[src/rtl/rv32i_types.sv]
// Shared RV32I types: opcode enum, fetch FSM states and the fetch packet.
`default_nettype none

package rv32i_types;

  typedef enum logic [6:0] {
    OP_LUI   = 7'b0110111,
    OP_AUIPC = 7'b0010111,
    OP_JAL   = 7'b1101111,
    OP_JALR  = 7'b1100111,
    OP_BR    = 7'b1100011,
    OP_LOAD  = 7'b0000011,
    OP_STORE = 7'b0100011,
    OP_IMM   = 7'b0010011,
    OP_REG   = 7'b0110011,
    OP_CSR   = 7'b1110011
  } rv32i_opcode;

  typedef enum logic [1:0] {
    FETCH = 2'd0,
    HOLD  = 2'd1,
    DROP  = 2'd2
  } fetch_state_e;

  typedef struct packed {
    logic [31:0] pc;
    logic [31:0] instr;
  } fetch_pkt_t;

  localparam logic [31:0] PC_STEP = 32'd4;

  function automatic logic [31:0] align_pc(input logic [31:0] pc);
    return pc & ~32'h0000_0003;
  endfunction

endpackage

`default_nettype wire

[src/rtl/if_skid_buffer.sv]
// One-entry holding buffer for a fetched pc/instruction pair; flush wins over load.
`default_nettype none

module if_skid_buffer
  import rv32i_types::*;
(
  input  logic       clk,
  input  logic       rst,
  input  logic       flush_i,
  input  logic       load_i,
  input  logic       unload_i,
  input  fetch_pkt_t data_i,
  output fetch_pkt_t data_o,
  output logic       valid_o
);

  logic       valid_q;
  fetch_pkt_t data_q;

  always_ff @(posedge clk or posedge rst) begin
    if (rst) begin
      valid_q <= 1'b0;
      data_q  <= '0;
    end else if (flush_i) begin
      valid_q <= 1'b0;
    end else if (load_i) begin
      valid_q <= 1'b1;
      data_q  <= data_i;
    end else if (unload_i) begin
      valid_q <= 1'b0;
    end
  end

  assign data_o  = data_q;
  assign valid_o = valid_q;

endmodule

`default_nettype wire

[src/rtl/if_stage.sv]
// Instruction fetch stage: issues word fetches, buffers one instruction under
// decode stall, and flushes on execute-stage redirects.
`default_nettype none

module if_stage
  import rv32i_types::*;
#(
  parameter logic [31:0] RESET_PC = 32'h4000_0000
) (
  input  logic        clk,
  input  logic        rst,
  output logic [31:0] imem_address,
  output logic        imem_read,
  input  logic [31:0] imem_rdata,
  input  logic        imem_resp,
  input  logic        redirect,
  input  logic [31:0] redirect_pc,
  input  logic        stall,
  output logic        if_id_valid,
  output logic [31:0] if_id_pc,
  output logic [31:0] if_id_instr,
  output rv32i_opcode if_id_opcode,
  output logic [2:0]  if_id_funct3,
  output logic [6:0]  if_id_funct7
);

  fetch_state_e state_q, state_d;
  logic [31:0]  fetch_pc_q, fetch_pc_d;
  logic [31:0]  drop_pc_q, drop_pc_d;
  fetch_pkt_t   if_id_q, if_id_d;
  logic         valid_q, valid_d;

  logic       accepting;
  logic       fetch_resp;
  logic       buf_load, buf_unload, buf_flush, buf_valid;
  fetch_pkt_t buf_data;

  assign accepting  = !valid_q || !stall;
  assign fetch_resp = (state_q == FETCH) && imem_resp;

  if_skid_buffer u_skid (
    .clk      (clk),
    .rst      (rst),
    .flush_i  (buf_flush),
    .load_i   (buf_load),
    .unload_i (buf_unload),
    .data_i   ('{pc: fetch_pc_q, instr: imem_rdata}),
    .data_o   (buf_data),
    .valid_o  (buf_valid)
  );

  always_ff @(posedge clk or posedge rst) begin
    if (rst) state_q <= FETCH;
    else     state_q <= state_d;
  end

  always_comb begin
    state_d = state_q;
    case (state_q)
      FETCH: begin
        if (redirect)                     state_d = imem_resp ? FETCH : DROP;
        else if (imem_resp && !accepting) state_d = HOLD;
      end
      HOLD:    if (redirect || !stall) state_d = FETCH;
      DROP:    if (imem_resp)          state_d = FETCH;
      default: state_d = FETCH;
    endcase
  end

  // While a redirected request is still outstanding the old address must stay on the bus.
  always_comb begin
    imem_read    = !rst && (state_q != HOLD);
    imem_address = (state_q == DROP) ? drop_pc_q : fetch_pc_q;
  end

  always_comb begin
    fetch_pc_d = fetch_pc_q;
    drop_pc_d  = drop_pc_q;
    if_id_d    = if_id_q;
    valid_d    = valid_q;
    buf_load   = 1'b0;
    buf_unload = 1'b0;
    buf_flush  = 1'b0;
    if (redirect) begin
      valid_d    = 1'b0;
      buf_flush  = 1'b1;
      fetch_pc_d = align_pc(redirect_pc);
      if ((state_q == FETCH) && !imem_resp) drop_pc_d = fetch_pc_q;
    end else begin
      if (fetch_resp) fetch_pc_d = fetch_pc_q + PC_STEP;
      if (fetch_resp && accepting) begin
        if_id_d = '{pc: fetch_pc_q, instr: imem_rdata};
        valid_d = 1'b1;
      end else if (fetch_resp) begin
        buf_load = 1'b1;
      end else if (buf_valid && !stall) begin
        if_id_d    = buf_data;
        valid_d    = 1'b1;
        buf_unload = 1'b1;
      end else if (valid_q && !stall) begin
        valid_d = 1'b0;
      end
    end
  end

  always_ff @(posedge clk or posedge rst) begin
    if (rst) begin
      fetch_pc_q <= RESET_PC;
      drop_pc_q  <= '0;
      if_id_q    <= '0;
      valid_q    <= 1'b0;
    end else begin
      fetch_pc_q <= fetch_pc_d;
      drop_pc_q  <= drop_pc_d;
      if_id_q    <= if_id_d;
      valid_q    <= valid_d;
    end
  end

  assign if_id_valid  = valid_q;
  assign if_id_pc     = if_id_q.pc;
  assign if_id_instr  = if_id_q.instr;
  assign if_id_opcode = rv32i_opcode'(if_id_q.instr[6:0]);
  assign if_id_funct3 = if_id_q.instr[14:12];
  assign if_id_funct7 = if_id_q.instr[31:25];

endmodule

`default_nettype wire

[config.mk]
export PLATFORM = ihp-sg13g2
export DESIGN_NAME = if_stage
export DESIGN_NICKNAME = d
export VERILOG_FILES = /design/src/rtl/rv32i_types.sv /design/src/rtl/if_skid_buffer.sv /design/src/rtl/if_stage.sv
export SDC_FILE = /design/constraint.sdc
export NUM_CORES = 1
export LEC_CHECK = 0
export ABC_CLOCK_PERIOD_IN_PS = 4740
export BUFFER_PORTS_ARGS = -buffer_cell sg13g2_buf_2
export CAP_MARGIN = 20
export CORE_MARGIN = 20
export CORE_UTILIZATION = 55
export CTS_CLUSTER_SIZE = 6
export DETAILED_ROUTE_END_ITERATION = 16
export GPL_ROUTABILITY_DRIVEN = 0
export PLACE_DENSITY = 0.81
export SYNTH_ARGS = -nofsm -noshare
export SYNTH_HDL_FRONTEND = slang
export SYNTH_HIERARCHICAL = 1
export SYNTH_SLANG_ARGS = --single-unit
[constraint.sdc]
create_clock -name clk -period 4.74 [get_ports clk]
set_input_delay 0.711 -clock clk [delete_from_list [all_inputs] [get_ports clk]]
set_output_delay 0.711 -clock clk [all_outputs]
set_load 0.005 [all_outputs]
==> results of run 1 <==
==> cells in the final DEF, fill, tap and decap left out, drive strengths merged <==
cell and instances:
tielo 4, or2 1, nand2 39, a21oi 6, and2 6, or4 1
xnor2 5, nor3 5, nor2 6, and4 3, and3 2, nand3b 1
nand2b 3, xor2 24, nor4 4, dfrbpq 192, buf 308, nor2b 2
o21ai 33, nand3 19, nand4 11, inv 9, mux2 245
==> metal layers <==
layer,vias to the layer above,wire length [microns],track usage [%]
Metal1,3032,-,-
Metal2,2708,15900,21.5
Metal3,79,14100,14.4
Metal4,0,308,0.0292
Metal5,-,0,0
==> critical path, cell delays in order (launching register included) <==
cell and delay (ns):
dfrbpq_1 0.21, inv_1 0.06, nor2_1 0.33, buf_1 0.32
buf_1 0.27, mux2_1 0.22, buf_2 0.08
==> kinds of logic after synthesis <==
kind of cell | synth area share [%]
muxes | 26.7
DFF | 56.5
and+or+nand+nor | 5.78
buffers and inverters | 6.32
AOI/OAI and AO/OA | 2.12
xor gates and xnor gates | 2.53
other | 0.0436
==> Yosys cell counts (all sizes together) (4+ instances only) <==
cell,n,area [sq um]
mux2,245,4450
dfrbpq,192,9410
buf,78,989
nand2,39,283
o21ai,33,299
xor2,24,348
nand3,19,172
nand4,11,120
inv,9,49.0
a21oi,6,54.4
and2,6,54.4
nor2,6,43.5
nor3,5,59.9
xnor2,5,72.6
nor4,4,76.2
==> through the flow <==
step | hold WS [ns] | worst slack (ns) | total power, W | std cells
6_report | 0.297 | 2.17 | 0.00486 | 929
5_1_grt | 0.317 | 2.02 | 0.00503 | 929
4_1_cts | 0.306 | 2.09 | 0.00489 | 929
3_5_place_dp | 0.297 | 2.11 | 0.00339 | 880
3_3_place_gp | 0.274 | 2.23 | 0.00337 | 880
2_1_floorplan | 0.263 | 1.65 | 0.00312 | 700
==> flip-flops by register name, summed over array words and instances, names as in the netlist <==
name and count:
u_skid/data_o 64, fetch_pc_q 30, if_id_valid 1, drop_pc_q 30, state_q 2, u_skid/valid_o 1, if_id_instr 32, if_id_pc 32
==> report_power, final <==
part           switching [W]  internal, W
Sequential          0.000139      0.00262
Clock               0.000485      0.00100
Combinational       0.000228     0.000380
==> final cells by class <==
class / count / area [sq um] / share of cell area [%]
Timing Repair Buffer: 259 / 2200 / 11.4
Multi-Input combinational cell: 416 / 6190 / 31.9
Clock buffer: 49 / 1500 / 7.76
Inverter: 9 / 49.0 / 0.253
Sequential cell: 192 / 9410 / 48.5
Tie cell: 4 / 29.0 / 0.150
==> path summary, 6_finish.rpt <==
kind                                                from                             to  depth (start not counted)
max                               state_q[1]$_DFFE_PP0P_               imem_address[22]                          6
max reg2reg                       state_q[0]$_DFFE_PP0P_        if_id_pc[1]$_DFFE_PP0P_                          8
max in group asynchronous                            rst     if_id_instr[7]$_DFFE_PP0P_                          7
min                        u_skid/data_o[32]$_DFFE_PP0P_        if_id_pc[0]$_DFFE_PP0P_                          2
min reg2reg                u_skid/data_o[32]$_DFFE_PP0P_        if_id_pc[0]$_DFFE_PP0P_                          2
min in group asynchronous                            rst  u_skid/data_o[44]$_DFFE_PP0P_                          2
==> impl_metrics.env, run 1 <==
export IMPL_status="finished with violations"
export IMPL_violations="max-fanout violations"
export IMPL_min_period_over_period_pct=54.2
export IMPL_r2r_setup_slack_ns=2.62
export IMPL_drc=0
export IMPL_ctsHoldBuffers=0
export IMPL_cts_setup_buffers=0
export IMPL_wl_mm=30.4
export IMPL_tapCellCount=0
export IMPL_worst_pin_slew_ns=0.518
export IMPL_syn_inst=697
export IMPL_ys_seq_area_share_pct=56.5
export IMPL_groute_usage_overall_pct=8.80
export IMPL_p_leak_nw=793
export IMPL_rsz0062_at_grt="no"
export IMPL_ys_seq_elements=192
export IMPL_clk_latency_ns=0.38
export IMPL_start_util_pct=56.3
export IMPL_worstPathMaxFanout=8
export IMPL_cts_resized=0
export IMPL_clock_root_buffer="buf_8"
export IMPL_cp_start_kind="register"
export IMPL_fin_nets=1000
export IMPL_vias=5819
export IMPL_critical_path_arrival_ns=1.86
export IMPL_final_core_util_pct=65.6
export IMPL_grt_pass1_vias=6474
export IMPL_core_sq_um=29600
export IMPL_ant_nets=0
export IMPL_dr_pass1_iters=4
export IMPL_power_density_nw_per_um2=251
export IMPL_globalRoute_totalOverflow=0
export IMPL_postLayoutCellArea_sq_um=19400
export IMPL_synth_warnings=4
export IMPL_period_needed_ns=2.57
export IMPL_viasPerCell=6.26
export IMPL_row_count=45
export IMPL_h_tree_depth=5
export IMPL_wl_per_cell_microns=32.7
export IMPL_drive_gt1_share_pct=25.5
export IMPL_cap_violations=0
export IMPL_clock_skew_ns=0.0178
export IMPL_grt_start_max_net_pins=17
export IMPL_cts_tree="done"
export IMPL_die_h_microns=214
export IMPL_dpl_cell_area_sq_um=17900
export IMPL_die_x_microns=214
export IMPL_cp_end_kind="primary output"
export IMPL_setup_violations_final=0
export IMPL_initialDrtViolationCount=244
export IMPL_synthDistinctLibCells=32
export IMPL_drv_fanout=1
export IMPL_die_area_sq_um=45800
export IMPL_antenna_found_initial=0
export IMPL_fin_setup_tns_ns=0
export IMPL_clk_pin_slew_worst_paths_ns=0.03
export IMPL_grt_pass1_wl_mm=46.1
export IMPL_ioPinCount=184
export IMPL_vdd_ir_drop_max_mv=2.12
export IMPL_required_ns=4.03
export IMPL_final_hold_viol_count=0
export IMPL_syn_to_final_growth_pct=16.4
export IMPL_io_buffers=179
export IMPL_cts_sinks=192
export IMPL_cts_max_path_buffers=3
export IMPL_synth_area_sq_um=16700
export IMPL_hold_class="reg -> reg"
export IMPL_slew_headroom_pct=79.3
export IMPL_dp_hpwl_mm=23.4
export IMPL_insertedDiodeCount=0
export IMPL_fill_cells=1310
export IMPL_fmax_ghz=0.389
export IMPL_cts_buffers=49
export IMPL_synth_avg_cell_area_sq_um=23.9
export IMPL_synthFlopType="dfrbpq_1"
export IMPL_drv_slew=0
export IMPL_crit_type="reg -> out"
Note: power is estimated with default switching activity, not from simulation.
==> run 2, diff against run 1 <==
--- a/config.mk
+++ b/config.mk
@@ -5,15 +5,15 @@
 export SDC_FILE = /design/constraint.sdc
 export NUM_CORES = 1
 export LEC_CHECK = 0
-export ABC_CLOCK_PERIOD_IN_PS = 4740
+export ABC_CLOCK_PERIOD_IN_PS = 2100
 export BUFFER_PORTS_ARGS = -buffer_cell sg13g2_buf_2
 export CAP_MARGIN = 20
 export CORE_MARGIN = 20
-export CORE_UTILIZATION = 55
+export CORE_UTILIZATION = 51
 export CTS_CLUSTER_SIZE = 6
 export DETAILED_ROUTE_END_ITERATION = 16
 export GPL_ROUTABILITY_DRIVEN = 0
-export PLACE_DENSITY = 0.81
+export PLACE_DENSITY = 0.79
 export SYNTH_ARGS = -nofsm -noshare
 export SYNTH_HDL_FRONTEND = slang
 export SYNTH_HIERARCHICAL = 1
==> constraint.sdc (replaced) <==
create_clock -name clk -period 2.1 [get_ports clk]
set_input_delay 0.315 -clock clk [delete_from_list [all_inputs] [get_ports clk]]
set_output_delay 0.315 -clock clk [all_outputs]
set_load 0.005 [all_outputs]
==> impl_metrics.env, run 2 (synthesis results as in run 1) <==
export IMPL_status="finished with violations"
export IMPL_violations="max-fanout violations"
export IMPL_vdd_ir_drop_max_mv=9.25
export IMPL_worst_pin_slew_ns=0.416
export IMPL_ant_nets=0
export IMPL_final_cell_mix="mux2_1 (242), dfrbpq_1 (192), buf_2 (185), buf_1 (82), nand2_1 (39)"
export IMPL_cts_max_path_buffers=3
export IMPL_grt_pass1_vias=6286
export IMPL_hold_class="in -> reg"
export IMPL_fill_cells=1514
export IMPL_core_sq_um=32100
export IMPL_tapCellCount=0
export IMPL_use_metal3_pct=14.0
export IMPL_cp_end_kind="primary output"
export IMPL_clk_latency_ns=0.37
export IMPL_grt_start_max_net_pins=17
export IMPL_ff2ff_path_depth=6
export IMPL_dp_hpwl_mm=22.8
export IMPL_setup_violations_final=0
export IMPL_cts_buffers=49
export IMPL_worstPathMaxFanout=8
export IMPL_wl_metal4_microns=335
export IMPL_start_util_pct=51.9
export IMPL_critical_path_arrival_ns=1.47
export IMPL_wl_per_cell_microns=31.4
export IMPL_viasPerCell=6.09
export IMPL_clk_pin_slew_worst_paths_ns=0.03
export IMPL_power_density_nw_per_um2=561
export IMPL_fin_nets=1009
export IMPL_initialDrtViolationCount=203
export IMPL_cts_sinks=192
export IMPL_drv_fanout=1
export IMPL_ioPinCount=184
export IMPL_clock_skew_ns=0.00404
export IMPL_cp_start_kind="register"
export IMPL_multi_input_area_sq_um=6190
export IMPL_final_core_util_pct=60.8
export IMPL_die_h_microns=221
export IMPL_drv_slew=0
export IMPL_die_x_microns=221
export IMPL_required_ns=1.78
export IMPL_period_needed_ns=1.78
export IMPL_wl_metal2_mm=14.8
export IMPL_crit_type="reg -> out"
export IMPL_grt_pass1_wl_mm=44.5
export IMPL_rsz0062_at_grt="no"
export IMPL_io_buffers=179
export IMPL_row_count=47
export IMPL_h_tree_depth=5
export IMPL_clock_root_buffer="buf_8"
export IMPL_metal4_usage_pct=0
export IMPL_syn_to_final_growth_pct=17.0
export IMPL_cap_violations=0
export IMPL_cts_tree="done"
export IMPL_fin_setup_tns_ns=0
export IMPL_die_area_sq_um=48700
export IMPL_layout_commonest_cell="mux2_1"
export IMPL_globalRoute_totalOverflow=0
export IMPL_slew_headroom_pct=83.4
export IMPL_fmax_ghz=0.561
export IMPL_metal3_length_mm=14.3
export IMPL_wl_mm=29.5
export IMPL_min_path_cells=2
export IMPL_grt_busiest_layer="Metal2"
export IMPL_p_leak_nw=944
export IMPL_vias=5712
export IMPL_ctsHoldBuffers=0
export IMPL_gr_usage_metal2_pct=18.8
export IMPL_groute_usage_overall_pct=8.07
export IMPL_min_period_over_period_pct=84.8
export IMPL_seqCellArea_sq_um=9410
export IMPL_dr_pass1_iters=4
export IMPL_antenna_found_initial=0
export IMPL_drive_gt1_share_pct=26.2
export IMPL_largest_reg_flops=64
export IMPL_final_hold_viol_count=0
export IMPL_insertedDiodeCount=0
export IMPL_drc=0
==> run 2: what timing repair did <==
item                                    4_1_cts  5_1_grt
endpoints found under the setup margin        0        2
gates resized for setup                       0        1
setup buffers                                 0        0
==> run 2: worst paths after layout <==
check	start	endpoint	slack, ns
worst max-delay path	state_q[1]$_DFFE_PP0P_	imem_address[2]	0.32
worst min-delay path	imem_resp	state_q[1]$_DFFE_PP0P_	0.1
worst max register to register	state_q[0]$_DFFE_PP0P_	if_id_instr[0]$_DFFE_PP0P_	0.42
worst min register to register	drop_pc_q[30]$_DFFE_PP0P_	drop_pc_q[30]$_DFFE_PP0P_	0.29
max in group asynchronous	rst	u_skid/data_o[57]$_DFFE_PP0P_	1.22
min in group asynchronous	rst	u_skid/data_o[41]$_DFFE_PP0P_	0.37
==> run 2: cell type report <==
class	count	area share, %
sequential	192	48.3
multi-input combinational	416	31.8
timing repair buffer	268	11.8
clock buffer	49	7.72
inverter	9	0.261
tie	4	0.149
==> run 2: metal layers <==
metal | up-vias | share of wire [%]
Metal5 | - | 0
Metal4 | 0 | 1.1
Metal3 | 52 | 49
Metal2 | 2606 | 50
Metal1 | 3054 | -
==> run 2: where the power goes <==
part / internal (W) / switching, W
sequential: 0.00592 / 0.000310
combinational: 0.000860 / 0.000498
clock: 0.00226 / 0.00108
==> run 2: worst max-delay path: stages (launching register included) <==
cell	delay, ns
dfrbpq_1	0.22
inv_1	0.07
nor2_2	0.19
buf_1	0.28
mux2_2	0.25
buf_2	0.08
==> run 2: metrics by stage <==
stage | setup WS [ns] | hold WS [ns] | total power, W | std cells | instance area, sq um
after floorplan | 0.440 | 0.263 | 0.00703 | 700 | 16700
after global placement | 0.347 | 0.278 | 0.00761 | 889 | 18000
after detailed placement | 0.337 | 0.284 | 0.00765 | 889 | 18000
after CTS | 0.120 | 0.0750 | 0.0110 | 938 | 19500
after global routing | 0.186 | 0.0752 | 0.0113 | 938 | 19500
final | 0.318 | 0.0982 | 0.0109 | 938 | 19500
==> run 3, diff against run 2 <==
--- a/config.mk
+++ b/config.mk
@@ -5,15 +5,16 @@
 export SDC_FILE = /design/constraint.sdc
 export NUM_CORES = 1
 export LEC_CHECK = 0
-export ABC_CLOCK_PERIOD_IN_PS = 2100
+export ABC_AREA = 1
+export ABC_CLOCK_PERIOD_IN_PS = 1700
 export BUFFER_PORTS_ARGS = -buffer_cell sg13g2_buf_2
 export CAP_MARGIN = 20
 export CORE_MARGIN = 20
-export CORE_UTILIZATION = 51
+export CORE_UTILIZATION = 55
 export CTS_CLUSTER_SIZE = 6
 export DETAILED_ROUTE_END_ITERATION = 16
 export GPL_ROUTABILITY_DRIVEN = 0
-export PLACE_DENSITY = 0.79
+export PLACE_DENSITY = 0.81
 export SYNTH_ARGS = -nofsm -noshare
 export SYNTH_HDL_FRONTEND = slang
 export SYNTH_HIERARCHICAL = 1
==> constraint.sdc (replaced) <==
create_clock -name clk -period 1.7 [get_ports clk]
set_input_delay 0.255 -clock clk [delete_from_list [all_inputs] [get_ports clk]]
set_output_delay 0.255 -clock clk [all_outputs]
set_load 0.005 [all_outputs]
==> impl_metrics.env, run 3 <==
export IMPL_clock_root_buffer="buf_8"
export IMPL_slew_headroom_pct=88.6
export IMPL_drv_fanout=1
export IMPL_wl_mm=35.9
export IMPL_fin_nets=1456
export IMPL_core_sq_um=29600
export IMPL_seqCellArea_sq_um=9410
export IMPL_switching_share_pct=20.1
export IMPL_final_hold_viol_count=0
export IMPL_synth_avg_cell_area_sq_um=15.7
export IMPL_yosys_area_share_simple_pct=23.4
export IMPL_postLayoutCellArea_sq_um=20500
export IMPL_viasPerCell=5.95
export IMPL_final_cell_mix="buf_2 (204), nand2_1 (196), dfrbpq_1 (190), buf_1 (149), nor2_1 (141)"
export IMPL_cap_violations=0
export IMPL_clock_skew_ns=0.0167
export IMPL_p_clk_share_pct=30.0
export IMPL_intPower_w=0.0111
export IMPL_start_util_pct=56.4
export IMPL_p_leak_nw=713
export IMPL_crit_type="reg -> reg"
export IMPL_multi_input_area_sq_um=6180
export IMPL_synth_compound_gate_area_share_pct=12.5
export IMPL_crit_start="fetch_pc_q[2]$_DFFE_PP0P_"
export IMPL_cp_end_kind="register"
export IMPL_synthMuxAreaShare_pct=0
export IMPL_syn_to_final_growth_pct=23.0
export IMPL_min_period_over_period_pct=122
export IMPL_dr_pass1_iters=4
export IMPL_largest_reg_flops=64
export IMPL_antenna_found_initial=0
export IMPL_synth_warnings=4
export IMPL_insertedDiodeCount=0
export IMPL_required_ns=1.95
export IMPL_wl_metal2_mm=18.5
export IMPL_path_common_cell="nor3_2"
export IMPL_hold_class="in -> reg"
export IMPL_reg2reg_from="fetch_pc_q[2]$_DFFE_PP0P_"
export IMPL_cts_max_path_buffers=3
export IMPL_io_buffers=179
export IMPL_cts_sinks=192
export IMPL_worst_pin_slew_ns=0.286
export IMPL_ant_nets=0
export IMPL_place_ws_ns=-0.395
export IMPL_synth_area_sq_um=16700
export IMPL_r2r_setup_slack_ns=-0.38
export IMPL_vias=8247
export IMPL_die_h_microns=214
export IMPL_cts_tree="done"
export IMPL_crit_chain="nand2_2, nor3_2, nand4_1, buf_2, nor3_2, nand4_1, nor3_2, nand4_1, buf_2, nor3_2, nand4_1, nor3_2, buf_8, buf_2, inv_2, nand2_2, nand3_1, nand2_1"
export IMPL_ff2ff_path_depth=18
export IMPL_drv_slew=0
export IMPL_clk_latency_ns=0.38
export IMPL_critical_path_arrival_ns=2.32
export IMPL_wl_metal4_mm=1.27
export IMPL_grt_pass1_vias=8304
export IMPL_metal3_length_mm=16.2
export IMPL_syn_inst=1062
export IMPL_synth_area_leader_cell="dfrbpq_1"
export IMPL_drive_gt1_share_pct=20.7
export IMPL_initialDrtViolationCount=332
export IMPL_power_w=0.0138
export IMPL_die_area_sq_um=45800
export IMPL_setup_violations_final=12
export IMPL_cts_buffers=49
export IMPL_dp_hpwl_mm=27.6
export IMPL_synthFlopType="dfrbpq_1"
export IMPL_synth_comb_area_leader="simple AND/OR/NAND/NOR gates"
export IMPL_synthDistinctLibCells=24
export IMPL_h_tree_depth=5
export IMPL_tapCellCount=0
export IMPL_p_sw_w=0.00278
export IMPL_r2r_end="fetch_pc_q[26]$_DFFE_PP0P_"
export IMPL_power_density_nw_per_um2=675
export IMPL_fin_hold_ws_ns=0.0519
export IMPL_ys_seq_area_share_pct=56.5
export IMPL_max_stage_delay_ns=0.19
export IMPL_fill_cells=1380
export IMPL_period_needed_ns=2.08
export IMPL_rsz0062_at_grt="yes"
export IMPL_pwr_share_comb_pct=14.2
export IMPL_synth_xor_area_share_pct=1.05
export IMPL_layout_commonest_cell="buf_2"
export IMPL_status="finished with violations"
export IMPL_seqPwrFrac_pct=55.9
export IMPL_setup_ws_ns=-0.377
export IMPL_critPathTopFamily="simple AND/OR/NAND/NOR gates"
export IMPL_ys_seq_elements=192
export IMPL_yosysMostFrequentCell="nand2_1"
export IMPL_vdd_ir_drop_max_mv=17.1
export IMPL_crit_end="fetch_pc_q[26]$_DFFE_PP0P_"
export IMPL_fmax_ghz=0.482
export IMPL_violations="max-fanout violations, negative setup slack"
export IMPL_globalRoute_totalOverflow=0
export IMPL_clk_pin_slew_worst_paths_ns=0.03
export IMPL_die_x_microns=214
export IMPL_row_count=45
export IMPL_cp_start_kind="register"
export IMPL_crit_path_top_delay_cell="dfrbpq_2"
export IMPL_yosys_top_cells_area="dfrbpq_1 (56%), nand2_1 (8.8%), a21oi_1 (7.1%)"
export IMPL_ioPinCount=184
export IMPL_groute_usage_overall_pct=10.3
export IMPL_synth_common_cells="nand2_1 (203), dfrbpq_1 (192), nor2_1 (142)"
export IMPL_grt_start_max_net_pins=17
export IMPL_grt_pass1_wl_mm=54.7
export IMPL_path_buf_inv=5
export IMPL_critical_path_depth=18
export IMPL_worstPathMaxFanout=7
export IMPL_dpl_cell_area_sq_um=18900
export IMPL_wl_per_cell_microns=26.0
export IMPL_drc=0
export IMPL_synth_top_area_share_pct=56.5
==> run 3: cell families (layout without fill, tap and decap cells) <==
| kind of cell | Yosys count | count (layout) |
|---|---|---|
| XOR/XNOR | 12 | 12 |
| flip-flops | 192 | 192 |
| AO/OA/AOI/OAI | 227 | 227 |
| buffers and inverters | 139 | 459 |
| other | 1 | 4 |
| AND/OR/NAND/NOR | 491 | 491 |
==> run 3: repair_timing <==
item | in CTS | in global routing
setup buffers | 6 | 6
setup endpoints to repair | 12 | 72
hold buffers | 0 | 0
resized for setup | 7 | 12
pin swaps | 2 | 3
==> run 3: through the flow <==
stage | setup TNS, ns | utilization (%) | std cells
floorplan | -4.47 | - | 1065
global placement | -1.49 | 63.8 | 1327
detailed placement | -3.17 | 63.8 | 1327
CTS | -2.49 | 69.1 | 1382
global route | -8.85 | 69.3 | 1385
finish | -3.43 | 69.3 | 1385
==> run 3: routing by layer <==
layer	global-route usage, %	share of wire, %	up-vias
Metal3	16.4	45	217
Metal1	-	-	4274
Metal4	0.244	3.5	0
Metal5	0	0	-
Metal2	25.6	52	3756
==> run 3: how the worst min path moves through the flow <==
stage / start / end / slack, ns / cells after the start
floorplan: u_skid/valid_o$_DFFE_PP0P_ / u_skid/valid_o$_DFFE_PP0P_ / 0.26 / 2
global placement: u_skid/data_o[13]$_DFFE_PP0P_ / u_skid/data_o[13]$_DFFE_PP0P_ / 0.27 / 2
detailed placement: u_skid/data_o[5]$_DFFE_PP0P_ / u_skid/data_o[5]$_DFFE_PP0P_ / 0.28 / 2
CTS: imem_rdata[5] / u_skid/data_o[5]$_DFFE_PP0P_ / 0.04 / 3
global route: imem_rdata[4] / u_skid/data_o[4]$_DFFE_PP0P_ / 0.01 / 3
finish: imem_resp / state_q[1]$_DFFE_PP0P_ / 0.05 / 2
==> run 3: power by group through the flow <==
| stage | clock network [W] | logic [W] | registers (W) |
|---|---|---|---|
| 2_1_floorplan | 0 | 0.00101 | 0.00771 |
| 3_3_place_gp | 0 | 0.00190 | 0.00774 |
| 3_5_place_dp | 0 | 0.00196 | 0.00777 |
| 4_1_cts | 0.00417 | 0.00198 | 0.00773 |
| 5_1_grt | 0.00437 | 0.00221 | 0.00780 |
| 6_report | 0.00415 | 0.00196 | 0.00773 |
==> run 3: layout make-up <==
| class | instances | share of cell area [%] |
|---|---|---|
| Multi-Input combinational cell | 730 | 30.1 |
| Sequential cell | 192 | 45.9 |
| Tie cell | 4 | 0.142 |
| Inverter | 50 | 1.43 |
| Clock buffer | 49 | 7.34 |
| Timing Repair Buffer | 360 | 15.0 |
